===== config.mk =====
export PLATFORM = asap7
export DESIGN_NAME = stack_unit_flat
export DESIGN_NICKNAME = d
export VERILOG_FILES = /design/src/rtl/stack_if.sv /design/src/rtl/stack_unit.sv /design/src/flat_wrapper.sv
export SDC_FILE = /design/constraint.sdc
export NUM_CORES = 1
export LEC_CHECK = 0
export BUFFER_PORTS_ARGS = -buffer_cell BUFx2_ASAP7_75t_R
export CORE_MARGIN = 1.5
export CORE_UTILIZATION = 56
export CORNER = WC
export CTS_BUF_LIST = BUFx2_ASAP7_75t_R BUFx4_ASAP7_75t_R BUFx8_ASAP7_75t_R
export CTS_CLUSTER_SIZE = 40
export DETAILED_ROUTE_END_ITERATION = 8
export GPL_ROUTABILITY_DRIVEN = 0
export PLACE_DENSITY = 0.89
export SLEW_MARGIN = 30
export SYNTH_ARGS = -nofsm -noshare
export SYNTH_HDL_FRONTEND = slang
export SYNTH_SLANG_ARGS = --single-unit

===== constraint.sdc =====
# times in ps, capacitances in fF
create_clock -name clk -period 395 [get_ports clk]
set_clock_uncertainty 15 [all_clocks]
set_input_delay 39.5 -clock clk [delete_from_list [all_inputs] [get_ports clk]]
set_output_delay 39.5 -clock clk [all_outputs]
set_load 5 [all_outputs]

===== src/rtl/stack_if.sv =====
// Command and status bundle between the controller FSM and the operand stack.
// The master modport is the controller side and the slave modport is the stack side.
interface stack_if #(
    parameter int WIDTH = 8,
    parameter int DEPTH = 8
);
    localparam int CW = $clog2(DEPTH) + 1;

    logic             push;
    logic             pop;
    logic [WIDTH-1:0] din;
    logic             clr_err;
    logic [WIDTH-1:0] tos;
    logic [WIDTH-1:0] nos;
    logic [CW-1:0]    count;
    logic             empty;
    logic             full;
    logic             overflow;
    logic             underflow;

    modport master (
        output push, pop, din, clr_err,
        input  tos, nos, count, empty, full, overflow, underflow
    );

    modport slave (
        input  push, pop, din, clr_err,
        output tos, nos, count, empty, full, overflow, underflow
    );
endinterface


===== src/rtl/stack_unit.sv =====
// Operand stack for the multicycle stack CPU: single-cycle push, pop and replace-top,
// with full/empty status and sticky overflow/underflow flags.
module stack_unit #(
    parameter int WIDTH = 8,
    parameter int DEPTH = 8
) (
    input  logic     clk,
    input  logic     rst_n,
    stack_if.slave   bus
);
    localparam int CW = $clog2(DEPTH) + 1;
    localparam int AW = $clog2(DEPTH);

    logic [WIDTH-1:0] mem_q [DEPTH];
    logic [CW-1:0]    count_q, count_d;
    logic             overflow_q, overflow_d;
    logic             underflow_q, underflow_d;

    logic             isEmpty, isFull;
    logic [AW-1:0]    topAddr, nosAddr;
    logic             wrEn;
    logic [AW-1:0]    wrAddr;
    logic             ovfErr, udfErr;

    assign isEmpty = (count_q == '0);
    assign isFull  = (count_q == CW'(DEPTH));

    // Low address bits wrap modulo DEPTH, so count==DEPTH still maps the top to DEPTH-1.
    assign topAddr = count_q[AW-1:0] - AW'(1);
    assign nosAddr = count_q[AW-1:0] - AW'(2);

    always_comb begin
        count_d = count_q;
        wrEn    = 1'b0;
        wrAddr  = count_q[AW-1:0];
        ovfErr  = 1'b0;
        udfErr  = 1'b0;
        case ({bus.push, bus.pop})
            2'b10: begin
                if (isFull) begin
                    ovfErr = 1'b1;
                end else begin
                    wrEn    = 1'b1;
                    wrAddr  = count_q[AW-1:0];
                    count_d = count_q + CW'(1);
                end
            end
            2'b01: begin
                if (isEmpty) begin
                    udfErr = 1'b1;
                end else begin
                    count_d = count_q - CW'(1);
                end
            end
            2'b11: begin
                if (isEmpty) begin
                    udfErr = 1'b1;
                end else begin
                    wrEn   = 1'b1;
                    wrAddr = topAddr;
                end
            end
            default: begin
                count_d = count_q;
            end
        endcase
        // A fresh error wins over a simultaneous clear of the same flag.
        overflow_d  = (overflow_q  & ~bus.clr_err) | ovfErr;
        underflow_d = (underflow_q & ~bus.clr_err) | udfErr;
    end

    always_ff @(posedge clk or negedge rst_n) begin
        if (!rst_n) begin
            count_q     <= '0;
            overflow_q  <= 1'b0;
            underflow_q <= 1'b0;
        end else begin
            count_q     <= count_d;
            overflow_q  <= overflow_d;
            underflow_q <= underflow_d;
        end
    end

    // Entry storage is left unreset; stale contents are hidden by the output masking.
    always_ff @(posedge clk) begin
        if (wrEn) begin
            mem_q[wrAddr] <= bus.din;
        end
    end

    assign bus.tos       = isEmpty ? '0 : mem_q[topAddr];
    assign bus.nos       = (count_q < CW'(2)) ? '0 : mem_q[nosAddr];
    assign bus.count     = count_q;
    assign bus.empty     = isEmpty;
    assign bus.full      = isFull;
    assign bus.overflow  = overflow_q;
    assign bus.underflow = underflow_q;
endmodule


===== src/flat_wrapper.sv =====
// flat-port wrapper written by rule: the top's interface ports become plain ports
module stack_unit_flat 
#(
    parameter int WIDTH = 8,
    parameter int DEPTH = 8
)
  (clk, rst_n, bus_push, bus_pop, bus_din, bus_clr_err, bus_tos, bus_nos, bus_count, bus_empty, bus_full, bus_overflow, bus_underflow);
  stack_if #(.WIDTH(WIDTH), .DEPTH(DEPTH)) bus_i ();
  input  logic clk;
  input  logic rst_n;
  input wire logic [$bits(bus_i.push)-1:0] bus_push;
  input wire logic [$bits(bus_i.pop)-1:0] bus_pop;
  input wire logic [$bits(bus_i.din)-1:0] bus_din;
  input wire logic [$bits(bus_i.clr_err)-1:0] bus_clr_err;
  output wire logic [$bits(bus_i.tos)-1:0] bus_tos;
  output wire logic [$bits(bus_i.nos)-1:0] bus_nos;
  output wire logic [$bits(bus_i.count)-1:0] bus_count;
  output wire logic [$bits(bus_i.empty)-1:0] bus_empty;
  output wire logic [$bits(bus_i.full)-1:0] bus_full;
  output wire logic [$bits(bus_i.overflow)-1:0] bus_overflow;
  output wire logic [$bits(bus_i.underflow)-1:0] bus_underflow;
  assign bus_i.push = bus_push;
  assign bus_i.pop = bus_pop;
  assign bus_i.din = bus_din;
  assign bus_i.clr_err = bus_clr_err;
  assign bus_tos = bus_i.tos;
  assign bus_nos = bus_i.nos;
  assign bus_count = bus_i.count;
  assign bus_empty = bus_i.empty;
  assign bus_full = bus_i.full;
  assign bus_overflow = bus_i.overflow;
  assign bus_underflow = bus_i.underflow;
  stack_unit #(.WIDTH(WIDTH), .DEPTH(DEPTH)) u_core (.clk(clk), .rst_n(rst_n), .bus(bus_i));
endmodule

===== asap7_excerpts/config.mk =====
# From asap7/config.mk (excerpt)
# A value set with ?= is a default, which the design's own settings replace.
export DONT_USE_CELLS          = *x1p*_ASAP7* *xp*_ASAP7*
export DONT_USE_CELLS          += SDF* ICG*
export IO_PLACER_H             ?= M4
export IO_PLACER_V             ?= M5
export MIN_ROUTING_LAYER       ?= M2
export MIN_CLK_ROUTING_LAYER   ?= M4
export MAX_ROUTING_LAYER       ?= M7

===== asap7_excerpts/tech.lef =====
# From asap7/lef/asap7_tech_1x_201209.lef (excerpt)
LAYER M2
  TYPE ROUTING ;
  DIRECTION HORIZONTAL ;
  WIDTH 0.018 ;
  PITCH 0.045 0.036 ;
END M2
LAYER M3
  TYPE ROUTING ;
  DIRECTION VERTICAL ;
  PITCH 0.036 ;
  WIDTH 0.018 ;
END M3
LAYER M4
  TYPE ROUTING ;
  DIRECTION HORIZONTAL ;
  PITCH 0.048 ;
  WIDTH 0.024 ;
END M4
LAYER M5
  TYPE ROUTING ;
  DIRECTION VERTICAL ;
  PITCH 0.048 ;
  WIDTH 0.024 ;
END M5
LAYER M6
  TYPE ROUTING ;
  DIRECTION HORIZONTAL ;
  PITCH 0.064 ;
  WIDTH 0.032 ;
END M6
LAYER M7
  TYPE ROUTING ;
  DIRECTION VERTICAL ;
  PITCH 0.064 ;
  WIDTH 0.032 ;
  TYPE ROUTING ;
  DIRECTION VERTICAL ;
END M7
# From asap7/lef/asap7sc7p5t_28_R_1x_220121a.lef (excerpt)
SITE asap7sc7p5t
  CLASS CORE ;
  SIZE 0.054 BY 0.270 ;
END asap7sc7p5t

===== asap7_excerpts/setRC.tcl =====
# From asap7/setRC.tcl (excerpt)
# Resistance in kohm and capacitance in fF, per um of wire. Final timing uses extracted values instead.
set_layer_rc -layer M2 -resistance 4.62311E-02 -capacitance 1.84542E-01
set_layer_rc -layer M3 -resistance 3.63251E-02 -capacitance 1.53955E-01
set_layer_rc -layer M4 -resistance 2.03083E-02 -capacitance 1.89434E-01
set_layer_rc -layer M5 -resistance 1.93005E-02 -capacitance 1.71593E-01
set_layer_rc -layer M6 -resistance 1.18619E-02 -capacitance 1.76146E-01
set_layer_rc -layer M7 -resistance 1.25311E-02 -capacitance 1.47030E-01
set_wire_rc -signal -resistance 3.23151E-02 -capacitance 1.73323E-01
set_wire_rc -clock -resistance 5.13971E-02 -capacitance 1.44549E-01

===== asap7_excerpts/cells.lib =====
/* Excerpt of the cell library that the flow read, with its values unchanged. It holds, for a
   selection of cell families, the type with the most total area after synthesis of run 1. Some
   cells of the worst setup path after layout of run 1 are included. Some of that path's arcs have
   their delay table, with only the index points near the path's slews and loads. Of an arc's
   conditions, only those that set its delay on the path are kept. All files have the units and
   conditions of the first. Everything else is left out. */
/* asap7/lib/NLDM/asap7sc7p5t_AO_RVT_SS_nldm_211120.lib.gz */
library (asap7sc7p5t_AO_RVT_SS_nldm_211120) {
  delay_model : table_lookup;
  capacitive_load_unit (1,ff);
  leakage_power_unit : "1pW";
  time_unit : "1ps";
  voltage_unit : "1V";
  input_threshold_pct_fall : 50;
  input_threshold_pct_rise : 50;
  nom_temperature : 100;
  nom_voltage : 0.63;
  output_threshold_pct_fall : 50;
  output_threshold_pct_rise : 50;
  slew_lower_threshold_pct_fall : 10;
  slew_lower_threshold_pct_rise : 10;
  slew_upper_threshold_pct_fall : 90;
  slew_upper_threshold_pct_rise : 90;
  operating_conditions (PVT_0P63V_100C) {
    process : 1;
    temperature : 100;
    voltage : 0.63;
  }
  lu_table_template (delay_template_7x7_x1) {
    variable_1 : input_net_transition;
    variable_2 : total_output_net_capacitance;
  }
  cell (AO211x2_ASAP7_75t_R) {
    area : 0.23328;
    leakage_power () {
      value : 2513.79;
    }
    pin (Y) {
      direction : output;
      function : "(A1 * A2) + (B) + (C)";
    }
    pin (A1) {
      direction : input;
      capacitance : 0.843544;
    }
    pin (A2) {
      direction : input;
      capacitance : 0.793978;
    }
    pin (B) {
      direction : input;
      capacitance : 0.768002;
    }
    pin (C) {
      direction : input;
      capacitance : 0.807729;
    }
  }
  cell (AO221x2_ASAP7_75t_R) {
    area : 0.16038;
    pin (Y) {
      direction : output;
      function : "(A1 * A2) + (B1 * B2) + (C)";
      timing () {
        related_pin : "A2";
        timing_sense : positive_unate;
        timing_type : combinational;
        when : "(A1 * B1 * !B2 * !C)";
        cell_fall (delay_template_7x7_x1) {
          index_1 ("10, 20, 40");
          index_2 ("1.44, 2.88");
          values ( \
            "56.1383, 62.6164", \
            "58.3752, 64.8319", \
            "62.2611, 68.7373" \
          );
        }
      }
    }
    pin (A1) {
      direction : input;
      capacitance : 0.436488;
    }
    pin (A2) {
      direction : input;
      capacitance : 0.404571;
    }
    pin (B1) {
      direction : input;
      capacitance : 0.483565;
    }
    pin (B2) {
      direction : input;
      capacitance : 0.450588;
    }
    pin (C) {
      direction : input;
      capacitance : 0.447812;
    }
  }
}
/* asap7/lib/NLDM/asap7sc7p5t_INVBUF_RVT_SS_nldm_220122.lib.gz */
library (asap7sc7p5t_INVBUF_RVT_SS_nldm_211120) {
  lu_table_template (delay_template_7x7_x1) {
    variable_1 : input_net_transition;
    variable_2 : total_output_net_capacitance;
  }
  cell (BUFx12f_ASAP7_75t_R) {
    area : 0.26244;
    pin (Y) {
      direction : output;
      function : "A";
      timing () {
        related_pin : "A";
        timing_sense : positive_unate;
        timing_type : combinational;
        cell_rise (delay_template_7x7_x1) {
          index_1 ("20, 40, 80");
          index_2 ("11.52, 23.04, 46.08");
          values ( \
            "30.3715, 37.3318, 50.3473", \
            "36.8993, 43.8158, 56.9376", \
            "46.1799, 53.2984, 66.4738" \
          );
        }
      }
    }
    pin (A) {
      direction : input;
      capacitance : 2.17579;
    }
  }
  cell (BUFx6f_ASAP7_75t_R) {
    area : 0.1458;
    pin (Y) {
      direction : output;
      function : "A";
      timing () {
        related_pin : "A";
        timing_sense : positive_unate;
        timing_type : combinational;
        cell_fall (delay_template_7x7_x1) {
          index_1 ("20, 40");
          index_2 ("2.88, 5.76");
          values ( \
            "28.8082, 32.1925", \
            "35.6888, 39.0962" \
          );
        }
      }
    }
    pin (A) {
      direction : input;
      capacitance : 1.11924;
    }
  }
  cell (INVx1_ASAP7_75t_R) {
    area : 0.04374;
    leakage_power () {
      value : 707.158;
    }
    pin (Y) {
      direction : output;
      function : "!A";
    }
    pin (A) {
      direction : input;
      capacitance : 0.578766;
    }
  }
}
/* asap7/lib/NLDM/asap7sc7p5t_OA_RVT_SS_nldm_211120.lib.gz */
library (asap7sc7p5t_OA_RVT_SS_nldm_211120) {
  lu_table_template (delay_template_7x7_x1) {
    variable_1 : input_net_transition;
    variable_2 : total_output_net_capacitance;
  }
  cell (OA211x2_ASAP7_75t_R) {
    area : 0.11664;
    pin (Y) {
      direction : output;
      function : "(A1 * B * C) + (A2 * B * C)";
      timing () {
        related_pin : "B";
        timing_sense : positive_unate;
        timing_type : combinational;
        when : "(A1 * A2 * C)";
        cell_fall (delay_template_7x7_x1) {
          index_1 ("10, 20, 40");
          index_2 ("1.44, 2.88");
          values ( \
            "54.3689, 60.5942", \
            "57.5715, 63.7942", \
            "64.5959, 70.8144" \
          );
        }
      }
    }
    pin (A1) {
      direction : input;
      capacitance : 0.452518;
    }
    pin (A2) {
      direction : input;
      capacitance : 0.481403;
    }
    pin (B) {
      direction : input;
      capacitance : 0.364942;
    }
    pin (C) {
      direction : input;
      capacitance : 0.375156;
    }
  }
  cell (OA21x2_ASAP7_75t_R) {
    area : 0.10206;
    leakage_power () {
      value : 2495.68;
    }
    pin (Y) {
      direction : output;
      function : "(A1 * B) + (A2 * B)";
    }
    pin (A1) {
      direction : input;
      capacitance : 0.513005;
    }
    pin (A2) {
      direction : input;
      capacitance : 0.542924;
    }
    pin (B) {
      direction : input;
      capacitance : 0.531608;
    }
  }
}
/* asap7/lib/NLDM/asap7sc7p5t_SEQ_RVT_SS_nldm_220123.lib */
library (asap7sc7p5t_SEQ_RVT_SS_nldm_220123) {
  lu_table_template (delay_template_7x7) {
    variable_1 : input_net_transition;
    variable_2 : total_output_net_capacitance;
  }
  cell (DFFASRHQNx1_ASAP7_75t_R) {
    area : 0.37908;
    pin (QN) {
      direction : output;
      function : "IQN";
      timing () {
        related_pin : "CLK";
        timing_sense : non_unate;
        timing_type : rising_edge;
        cell_rise (delay_template_7x7) {
          index_1 ("10, 20, 40");
          index_2 ("2.88, 5.76");
          values ( \
            "98.8772, 121.191", \
            "102.605, 124.919", \
            "109.524, 131.846" \
          );
        }
      }
    }
    pin (CLK) {
      direction : input;
      capacitance : 0.433982;
    }
    pin (D) {
      direction : input;
      capacitance : 0.527811;
    }
    pin (RESETN) {
      direction : input;
      capacitance : 0.704025;
    }
    pin (SETN) {
      direction : input;
      capacitance : 1.02641;
    }
    ff (IQN,IQNN) {
      clear : "!SETN";
      clocked_on : "CLK";
      next_state : "!D";
      preset : "!RESETN";
    }
  }
  cell (DFFHQNx1_ASAP7_75t_R) {
    area : 0.2916;
    leakage_power () {
      value : 3148.24;
    }
    pin (QN) {
      direction : output;
      function : "IQN";
    }
    pin (CLK) {
      direction : input;
      capacitance : 0.446638;
    }
    pin (D) {
      direction : input;
      capacitance : 0.524726;
    }
    ff (IQN,IQNN) {
      clocked_on : "CLK";
      next_state : "!D";
    }
  }
}
/* asap7/lib/NLDM/asap7sc7p5t_SIMPLE_RVT_SS_nldm_211120.lib.gz */
library (asap7sc7p5t_SIMPLE_RVT_SS_nldm_211120) {
  lu_table_template (delay_template_7x7_x1) {
    variable_1 : input_net_transition;
    variable_2 : total_output_net_capacitance;
  }
  cell (NAND2x1_ASAP7_75t_R) {
    area : 0.08748;
    leakage_power () {
      value : 1019.9;
    }
    pin (Y) {
      direction : output;
      function : "(!A) + (!B)";
      timing () {
        related_pin : "A";
        timing_sense : negative_unate;
        timing_type : combinational;
        cell_fall (delay_template_7x7_x1) {
          index_1 ("10, 20, 40");
          index_2 ("0.72, 1.44");
          values ( \
            "12.0322, 15.2586", \
            "14.6827, 18.1063", \
            "18.3263, 22.4295" \
          );
        }
      }
    }
    pin (A) {
      direction : input;
      capacitance : 0.924899;
    }
    pin (B) {
      direction : input;
      capacitance : 0.924444;
    }
  }
}

# The excerpt's cells in the synthesized netlist of run 1
[synth_cell_usage] cell_type="DFFHQNx1" n=64 total_area_um2=18.662
[synth_cell_usage] cell_type="AO211x2" n=32 total_area_um2=7.465
[synth_cell_usage] cell_type="OA21x2" n=63 total_area_um2=6.430
[synth_cell_usage] cell_type="NAND2x1" n=68 total_area_um2=5.949
[synth_cell_usage] cell_type="OA211x2" n=40 total_area_um2=4.666
[synth_cell_usage] cell_type="INVx1" n=54 total_area_um2=2.362
[synth_cell_usage] cell_type="DFFASRHQNx1" n=6 total_area_um2=2.274
[synth_cell_usage] cell_type="BUFx6f" n=5 total_area_um2=0.729
[synth_cell_usage] cell_type="other types (28)" n=179 total_area_um2=18.852
[synth_cell_usage] cell_type="all cells" n=511 total_area_um2=67.389

# Worst setup path after layout of run 1, arc by arc
# With extracted wires. A load is pins plus wire; the timer also models wire resistance, so a delay can differ from the table's value at that load.
[layout_launch] path_type="reg2out" launch_clk_at_ps=91.6
[layout_path_arcs] cell_type="DFFASRHQNx1" pins="CLK to QN" edge_in_out="rise to rise" input_wire_delay_ps=0.0 input_transition_ps=32.1 fanout=3 load_cap_fF=3.01 cell_delay_ps=107.7 t_out_ps=199.3
[layout_path_arcs] cell_type="BUFx6f" pins="A to Y" edge_in_out="rise to rise" input_wire_delay_ps=0.2 input_transition_ps=64.4 fanout=6 load_cap_fF=10.15 cell_delay_ps=45.9 t_out_ps=245.4
[layout_path_arcs] cell_type="BUFx12f" pins="A to Y" edge_in_out="rise to rise" input_wire_delay_ps=3.9 input_transition_ps=35.6 fanout=16 load_cap_fF=13.63 cell_delay_ps=35.6 t_out_ps=284.8
[layout_path_arcs] cell_type="NAND2x1" pins="A to Y" edge_in_out="rise to fall" input_wire_delay_ps=2.6 input_transition_ps=26.6 fanout=1 load_cap_fF=0.61 cell_delay_ps=15.3 t_out_ps=302.8
[layout_path_arcs] cell_type="OA211x2" pins="B to Y" edge_in_out="fall to fall" input_wire_delay_ps=0.1 input_transition_ps=18.0 fanout=1 load_cap_fF=0.91 cell_delay_ps=54.6 t_out_ps=357.4
[layout_path_arcs] cell_type="AO21x1" pins="B to Y" edge_in_out="fall to fall" input_wire_delay_ps=0.1 input_transition_ps=21.4 fanout=1 load_cap_fF=1.09 cell_delay_ps=37.5 t_out_ps=395.1
[layout_path_arcs] cell_type="AO221x2" pins="A2 to Y" edge_in_out="fall to fall" input_wire_delay_ps=0.2 input_transition_ps=18.8 fanout=1 load_cap_fF=1.92 cell_delay_ps=60.1 t_out_ps=455.4
[layout_path_arcs] cell_type="BUFx6f" pins="A to Y" edge_in_out="fall to fall" input_wire_delay_ps=0.4 input_transition_ps=26.0 fanout=1 load_cap_fF=5.38 cell_delay_ps=33.5 t_out_ps=489.3
[layout_capture] t_arrival_ps=489.9 required_time_ps=340.5 setup_slack_ps=-149.4

==> results of run 1 <==
==> per-stage QoR <==
stage / std cells / setup WS (ps) / hold WS [ps]
after floorplan: 516 / -41.7 / -3.75
final: 695 / -149 / 9.06
after global placement: 654 / -49.5 / 23.4
after detailed placement: 654 / -52.1 / 24.3
after CTS: 689 / -143 / 9.37
after global routing: 695 / -157 / 7.57
==> worst paths after layout <==
| path | from | to | slack [ps] | cells past startpoint |
|---|---|---|---|---|
| worst max register to register | u_core.bus.count[0] | u_core.mem_q[6][1] | -67 | 8 |
| worst min-delay path | bus_clr_err | u_core.bus.overflow | 9 | 5 |
| worst max-delay path | u_core.bus.count[0] | bus_nos[7] | -149 | 7 |
| worst min register to register | u_core.mem_q[2][0] | u_core.mem_q[2][0] | 82 | 2 |
| max in group asynchronous | rst_n | u_core.bus.count[1] | 327 | 5 |
| min in group asynchronous | rst_n | u_core.bus.count[3] | 14 | 5 |
==> registers in the layout (all words and copies together), names as in the netlist <==
| signal | cells |
|---|---|
| u_core.bus.count | 4 |
| u_core.bus.underflow | 1 |
| u_core.mem_q | 64 |
| u_core.bus.overflow | 1 |
==> cells in the final DEF (no fill, tap or decap), types with 5 or more instances in the layout <==
master       instances
DFFASRHQNx1          6
AO32x1               6
NOR2x1               9
AO211x2             32
INVx1               52
AO221x2              8
OA21x2              63
XNOR2x2              7
OR3x1                9
BUFx2               63
NAND2x2              8
BUFx12f              5
AND3x1              12
AOI211x1             7
AO21x1              28
BUFx3               34
BUFx4                9
AND2x2               7
TIEHIx1              6
DFFHQNx1            64
BUFx6f              35
OA222x2              5
NAND2x1             64
OA211x2             40
==> per-layer routing <==
layer  up-vias  routed length [microns]  share of wire (%)  track usage, %
M1        1984                        -                  -               -
M2        2942                      539                 33            21.1
M3         387                      869                 53            21.7
M4          40                      176                 11            2.00
M5           0                       40                2.5            2.62
M6           0                        0                  0               0
M7           -                        0                  0               0
==> critical path: cells and delay by family, from the launching register on <==
| kind | cells | cell delay [ps] |
|---|---|---|
| compound gates | 3 | 152 |
| buf+inv | 3 | 115 |
| flops | 1 | 108 |
| simple gates | 1 | 15 |
==> logic make-up (layout without fill, tap and decap cells) <==
logic type,count (synthesis),after routing,synth area share [%]
simple gates,120,120,16.2
fa+ha+maj,1,1,0.303
other cells,1,6,0.0649
xor+xnor,8,8,1.90
compound gates,201,201,39.6
buf+inv,110,209,10.8
flops,70,70,31.1
==> final cells by class <==
type | count | area [sq um]
clock inverter | 1 | 0.0583
sequential | 70 | 20.9
tap | 80 | 2.33
multi-input combinational | 330 | 39.6
inverter | 56 | 2.52
tie | 6 | 0.262
fill | 438 | 36.2
timing repair buffer | 139 | 14.3
clock buffer | 13 | 1.52
==> timing repair <==
| item | CTS | global route |
|---|---|---|
| resized for setup | 75 | 15 |
| setup buffers | 6 | 6 |
| hold endpoints to repair | 33 | 0 |
| gates cloned | 1 | 0 |
| setup endpoints to repair | 88 | 90 |
| hold buffers | 14 | 0 |
| pin swaps | 8 | 6 |
==> synthesized netlist by cell type, drive strengths merged <==
master	instances	area, sq um
OR2	2	0.175
AOI21	4	0.467
OR3	9	0.787
DFFHQN	64	18.7
FA	1	0.204
OR4	4	0.408
AO221	8	1.17
OA222	5	0.875
OAI21	1	0.117
AO32	6	0.700
AND3	13	1.14
OAI22	3	0.437
OA22	2	0.292
XOR2	1	0.160
BUF	54	4.80
TIEHI	1	0.0437
OR5	1	0.117
AO211	32	7.46
AND2	9	0.904
AND4	1	0.102
NOR2	9	0.787
AOI221	2	0.408
AOI211	7	1.22
OA211	40	4.67
XNOR2	7	1.12
OA21	63	6.43
NAND2	72	6.53
INV	56	2.48
AO21	28	2.45
DFFASRHQN	6	2.27
==> power by group through the flow <==
stage | clock [uW] | sequential (uW) | combinational, uW
after floorplan | 0 | 378 | 755
after global placement | 0 | 384 | 903
after detailed placement | 0 | 386 | 913
after CTS | 109 | 382 | 1020
after global routing | 114 | 388 | 1080
final | 110 | 384 | 1050
==> results_dict.tcl, run 1 <==
set metrics [dict create \
    drv_cap 0 \
    seqPwrFrac_pct 24.8 \
    path_clk_slew_ps 34 \
    pin_count 37 \
    ir_drop_mv 12.3 \
    max_stage_delay_ps 108 \
    gr-usage-all-layers_pct 9.85 \
    cp.arrival_ps 490 \
    drc 0 \
    grt_max_degree 41 \
    cpMaxStageDelayCell "DFFASRHQNx1" \
    crit_path_end_kind "output pin" \
    ys_seq_area_share_pct 31.1 \
    numCtsBuffers 9 \
    dp.final_hpwl_mm 1.16 \
    drive_gt1_share_pct 54.5 \
    rsz0062_at_grt "true" \
    die_area_sq_um 195 \
    power_density_mw_per_mm2 18900 \
    tns_ps -5092 \
    grt_pass1_wl_mm 2.47 \
    intPower_uw 918 \
    synth.distinct_cells 36 \
    clock_path_buffers 2 \
    power_frac_comb_pct 68.0 \
    finalCritPeriodShare_pct 138 \
    critPathMaxFanout 16 \
    netlist_instances 511 \
    gr-total-overflow 0 \
    max_freq_mhz 1840 \
    h-tree-depth 3 \
    slew_viol_final 0 \
    num_antenna_cells 0 \
    coreArea_sq_um 118 \
    synth.ff_latch_count 70 \
    cts.sinks 70 \
    startpoint_type "register" \
    wl_per_cell_microns 2.34 \
    final-setup-viol-count 89 \
    synthToLayoutAreaGrowth_pct 21.0 \
    fin_crit_ps 544 \
    syn_area_sq_um 67.4 \
    cts.root.buffer_cell "BUFx4" \
    status "complete, but fails checks" \
    relSlewSlack_pct 68.6 \
    leakage_uw 0.957 \
    layout.nets 626 \
    fin_area_sq_um 81.6 \
    violations "setup timing" \
    hold_viol 0 \
    final_core_util_pct 69.2 \
    wl_mm 1.63 \
    path_class "reg -> out" \
    hold_path_class "in -> reg" \
    grt_pass1_vias 4837 \
    path_cells "BUFx6f -> BUFx12f -> NAND2x1 -> OA211x2 -> AO21x1 -> AO221x2 -> BUFx6f" \
    drt_pre_antenna_iters 4 \
    initial_core_util_pct 57.2 \
    drt_iter0_drc 124 \
    clock_latency_ps 92 \
    p_sw_share_pct 40.5 \
    fin_total_pwr_uw 1540 \
    port-buffer-count 36 \
    row_count 40 \
    clock_power_share_pct 7.1 \
    die_x_microns 14.0 \
    num_vias 5353 \
    avgSynthCellArea_sq_um 0.132 \
    final_antenna_net_count 0 \
    placed_area_sq_um 75.1 \
    layout_setup_ws_ps -149 \
    worst_pin_slew_ps 100 \
    cts_tree "built" \
    switchingPower_uw 625 \
    die_y_microns 14.0 \
    cp_data_required_time_ps 341 \
    vias_per_cell 7.70 \
    yosys_warnings 1 \
    critical_path.most_common_cell "BUFx6f" \
]
No activity file was read; power rests on OpenSTA's default activity.
==> inputs of run 2 (changes only) <==
CTS_CLUSTER_DIAMETER = 10   (was not set)
SKIP_LAST_GASP = 1   (was not set)
==> run 2 against run 1 <==
  * The run still ends with setup timing unresolved
  * Global-route usage about the same
  * Sequential share of layout area increased by 0.33 points
  * Sequential power about the same
  * Die area unchanged
  * Register-to-register slack improved by 15 ps
  * Setup slack got worse by 2.7 ps
  * Combinational power about the same
  * Maximum frequency decreased by 0.48%
  * Utilization decreased by 0.89 points
  * Non-clock buffer count decreased by 1
==> results_dict.tcl, run 2 (synthesized netlist as in run 1, its figures left out) <==
set metrics [dict create \
    initial_core_util_pct 57.2 \
    layout.nets 625 \
    die_x_microns 14.0 \
    gr-total-overflow 0 \
    hold_path_class "in -> reg" \
    critPathMaxFanout 7 \
    crit_path_end_kind "output pin" \
    critical_path.most_common_cell "BUFx6f" \
    cts.root.buffer_cell "BUFx4" \
    seq_area_sq_um 20.9 \
    gr-usage-all-layers_pct 9.86 \
    rr_endpoint "u_core.mem_q[6][0]" \
    num_antenna_cells 0 \
    clock_path_buffers 2 \
    drv_cap 0 \
    dr.max_layer_used "M5" \
    leakage_uw 0.929 \
    layout_setup_ws_ps -152 \
    coreArea_sq_um 118 \
    power_density_mw_per_mm2 18700 \
    wl_mm 1.63 \
    grt_pass1_wl_mm 2.47 \
    final_cell_mix "BUFx2 (74), NAND2x1 (66), DFFHQNx1 (64)" \
    cts.sinks 70 \
    status "complete, but fails checks" \
    h-tree-depth 3 \
    wl_per_cell_microns 2.35 \
    drc 0 \
    max_stage_delay_ps 108 \
    whs_path_depth 5 \
    path_clk_slew_ps 34 \
    hold_viol 0 \
    clock_latency_ps 92 \
    hold_path.startpoint "bus_clr_err" \
    numCtsBuffers 9 \
    rsz0062_at_grt "true" \
    whs_ps 9.68 \
    grt_pass1_vias 4816 \
    drt_pre_antenna_iters 4 \
    vias_per_cell 7.69 \
    m4_length_microns 171 \
    dp.final_hpwl_mm 1.16 \
    path_cells "BUFx6f -> AND2x4 -> XNOR2x2 -> OR3x1 -> OA211x2 -> BUFx6f" \
    violations "setup timing" \
    placed_area_sq_um 75.1 \
    cpMaxStageDelayCell "DFFASRHQNx1" \
    final_antenna_net_count 0 \
    startpoint_type "register" \
    largest_register_ffs 64 \
    final-setup-viol-count 89 \
    reg2reg_depth 7 \
    synthToLayoutAreaGrowth_pct 19.5 \
    fillers 454 \
    slew_viol_final 0 \
    cp_data_required_time_ps 341 \
    pin_count 37 \
    max_freq_mhz 1830 \
    m3_length_microns 852 \
    hold_path_end "u_core.bus.overflow" \
    fin_area_sq_um 80.5 \
    rr_startpoint "u_core.bus.count[0]" \
    cts_tree "built" \
    mostFrequentLayoutCell "BUFx2" \
    ir_drop_mv 11.8 \
    grt_max_degree 41 \
    relSlewSlack_pct 68.5 \
    wl_m2_microns 567 \
    die_area_sq_um 195 \
    path_class "reg -> out" \
    multiInputGateArea_sq_um 39.5 \
    top_register "u_core.mem_q" \
    drt_iter0_drc 127 \
    cp.arrival_ps 493 \
    port-buffer-count 36 \
    drive_gt1_share_pct 53.7 \
    num_vias 5334 \
    reg2reg_slack_ps -52 \
    worst_pin_slew_ps 101 \
    die_y_microns 14.0 \
    fin_crit_ps 547 \
    row_count 40 \
    finalCritPeriodShare_pct 139 \
]
[run 2: cell count changes in the layout (fill, tap and decap cells not counted), sizes merged]
cell  before  now
BUF      152  151
[run 2: report_power, final]
| group | internal (uW) | switching [uW] |
|---|---|---|
| Combinational | 520 | 494 |
| Clock | 54.3 | 55.1 |
| Sequential | 314 | 69.1 |
[run 2: layer usage]
metal  GRT usage, %  vias up
M1                -     1982
M4             1.94       41
M6                0        0
M7                0        -
M3             21.5      396
M2             21.5     2915
M5             2.39        0
[run 2: worst max-delay path by stage]
stage / from / end / slack (ps) / cells after the start
after floorplan: u_core.bus.count[0] / bus_tos[6] / -42 / 6
after global placement: u_core.bus.count[0] / bus_nos[1] / -49 / 6
after detailed placement: u_core.bus.count[0] / bus_nos[1] / -52 / 6
after CTS: u_core.bus.count[0] / bus_tos[0] / -143 / 6
after global routing: u_core.bus.count[0] / bus_tos[4] / -160 / 6
final: u_core.bus.count[0] / bus_tos[1] / -152 / 6
[run 2: metrics by stage]
step / util [%] / instances / power, uW / setup slack [ps] / TNS (ps)
final: 68.3 / 694 / 1510 / -152 / -4810
after detailed placement: 63.7 / 654 / 1300 / -52.1 / -2633
after global placement: 63.7 / 654 / 1290 / -49.5 / -2368
after global routing: 68.3 / 694 / 1550 / -160 / -5503
after floorplan: - / 516 / 1130 / -41.7 / -893
after CTS: 67.8 / 689 / 1480 / -143 / -4330
[run 2: timing repair]
item                       CTS  global route
gates cloned                 1             2
pin swaps                    7             7
setup buffers                6             3
hold buffers                14             0
hold endpoints to repair    33             0
setup endpoints to repair   88            90
gates resized for setup     52             7
[run 2: layout make-up]
| class | count | share of cell area (%) |
|---|---|---|
| multi-input cells | 330 | 49.0 |
| flip-flops and latches | 70 | 26.0 |
| repair buffers | 138 | 16.7 |
| inverters | 56 | 3.10 |
| well taps | 80 | 2.90 |
| clock buffers | 13 | 1.88 |
| tie cells | 6 | 0.326 |
| clock inverters | 1 | 0.0724 |
[run 2: critical path: cells and delay by family, from the launching register on]
kind | cells | cell delay, ps
AND/OR/NAND/NOR | 2 | 88
flip-flops | 1 | 108
XOR/XNOR | 1 | 64
buffers and inverters | 2 | 79
AO/OA/AOI/OAI | 1 | 61
==> inputs of run 3 (changes only) <==
CORE_ASPECT_RATIO = 1.1   (was not set)
==> run 3 against run 2 <==
  * The run still ends with setup timing unresolved
  * Register-to-register slack got worse by 69 ps
  * Setup slack got worse by 13 ps
  * Critical path type unchanged
  * Power up 8.7%
  * Maximum frequency fell by 2.3%
  * Sequential power barely moved
==> results_dict.tcl, run 3 (synthesized netlist as in run 1, its figures left out) <==
set metrics [dict create \
    synthToLayoutAreaGrowth_pct 27.4 \
    grt_max_degree 19 \
    top_register "u_core.mem_q" \
    leakage_uw 1.04 \
    pin_count 37 \
    fin_cells 724 \
    critPathLaunch "u_core.bus.count[0]" \
    vias_per_cell 7.94 \
    cts_tree "built" \
    path_class "reg -> out" \
    startpoint_type "register" \
    ir_drop_mv 15.0 \
    hold_path_end "u_core.mem_q[6][5]" \
    wl_mm 1.99 \
    reg2reg_depth 9 \
    finalCritPeriodShare_pct 142 \
    place_inst 661 \
    dp.final_hpwl_mm 1.18 \
    max_freq_mhz 1790 \
    final_antenna_net_count 0 \
    final_core_util_pct 72.6 \
    cts.root.buffer_cell "BUFx4" \
    power_density_mw_per_mm2 19100 \
    gr-total-overflow 0 \
    cts.sinks 70 \
    row_count 42 \
    drt_pre_antenna_iters 4 \
    die_x_microns 13.5 \
    die_area_sq_um 195 \
    num_vias 5749 \
    multiInputGateArea_sq_um 40.6 \
    drive_gt1_share_pct 58.9 \
    whs_ps 6.53 \
    die_y_microns 14.5 \
    rr_startpoint "u_core.bus.count[0]" \
    layout.nets 649 \
    gr-usage-all-layers_pct 10.9 \
    critPathMaxFanout 6 \
    hold_path.startpoint "bus_din[5]" \
    relSlewSlack_pct 66.4 \
    path_clk_slew_ps 41 \
    violations "setup timing" \
    final_cell_mix "BUFx2 (74), DFFHQNx1 (64), OA21x2 (63)" \
    grt_pass1_wl_mm 2.67 \
    fillers 438 \
    coreArea_sq_um 118 \
    drc 0 \
    rsz0062_at_grt "true" \
    clock_path_buffers 2 \
    initial_core_util_pct 57.0 \
    grt_pass1_vias 5180 \
    fin_crit_ps 560 \
    fin_total_pwr_uw 1640 \
    wl_per_cell_microns 2.75 \
    slew_viol_final 0 \
    status "complete, but fails checks" \
    clock_latency_ps 99 \
    whs_path_depth 3 \
    crit_path_end_kind "output pin" \
    final-setup-viol-count 87 \
    mostFrequentLayoutCell "BUFx2" \
    layout_setup_ws_ps -165 \
    port-buffer-count 36 \
    h-tree-depth 3 \
    drv_cap 0 \
    reg2reg_slack_ps -121 \
    seq_area_sq_um 20.9 \
    hold_viol 0 \
    num_antenna_cells 0 \
    rr_endpoint "u_core.mem_q[4][0]" \
    cp.arrival_ps 505 \
    largest_register_ffs 64 \
    numCtsBuffers 9 \
    hold_path_class "in -> reg" \
    place_ws_ps -60.4 \
    worst_pin_slew_ps 107 \
    cp_data_required_time_ps 341 \
    drt_iter0_drc 183 \
]
[run 3: changes by cell type in the layout (fill, tap and decap cells not counted), sizes merged]
cell	delta
BUF	+21
INV	+5
[run 3: final cells by class]
class | count | share of cell area, %
Inverter | 56 | 3.11
Tap cell | 84 | 2.85
Sequential cell | 70 | 24.4
Clock inverter | 6 | 0.645
Tie cell | 6 | 0.306
Multi-Input combinational cell | 330 | 47.3
Clock buffer | 10 | 1.27
Timing Repair Buffer | 162 | 20.1
[run 3: how the worst max path moves through the flow]
stage,end,slack (ps),cells past startpoint
2_1_floorplan,bus_tos[6],-42,6
3_3_place_gp,bus_nos[2],-54,6
3_5_place_dp,bus_tos[7],-60,6
4_1_cts,bus_nos[4],-141,7
5_1_grt,bus_tos[2],-175,7
6_report,bus_tos[1],-165,7
[run 3: critical path: stages, from the launching register on]
cell         delay [ps]
DFFASRHQNx1         106
BUFx3                49
BUFx6f               32
INVx6                14
OA211x2              56
OR3x1                53
OA211x2              60
BUFx6f               32
[run 3: per-stage QoR]
stage	instance area, sq um	setup TNS, ps
after floorplan	68.7	-893
final	85.8	-8008
after global placement	75.4	-2693
after detailed placement	75.4	-3184
after CTS	82.8	-5591
after global routing	85.8	-8317
[run 3: per-layer routing]
layer  routed length [microns]  global-route usage, %  up-vias
M6                           0                      0        0
M1                           -                      -     2032
M5                          98                   4.24        0
M4                         273                   3.00       80
M2                         553                   21.9     3092
M3                        1060                   23.6      545
M7                           0                      0        -
[run 3: power by group]
part | switching (uW) | leakage (uW) | internal, uW
combinational | 556 | 0.792 | 589
sequential | 66.8 | 0.219 | 313
clock | 67.5 | 0.0273 | 45.4
total | 690 | 1.04 | 948
[run 3: what timing repair did]
item | in CTS | in global routing
setup buffers | 17 | 8
endpoints found under the setup margin | 91 | 90
gates cloned | 5 | 4
pin swaps | 26 | 19
resized for setup | 93 | 42
hold endpoints to repair | 57 | 0
hold buffers | 14 | 0
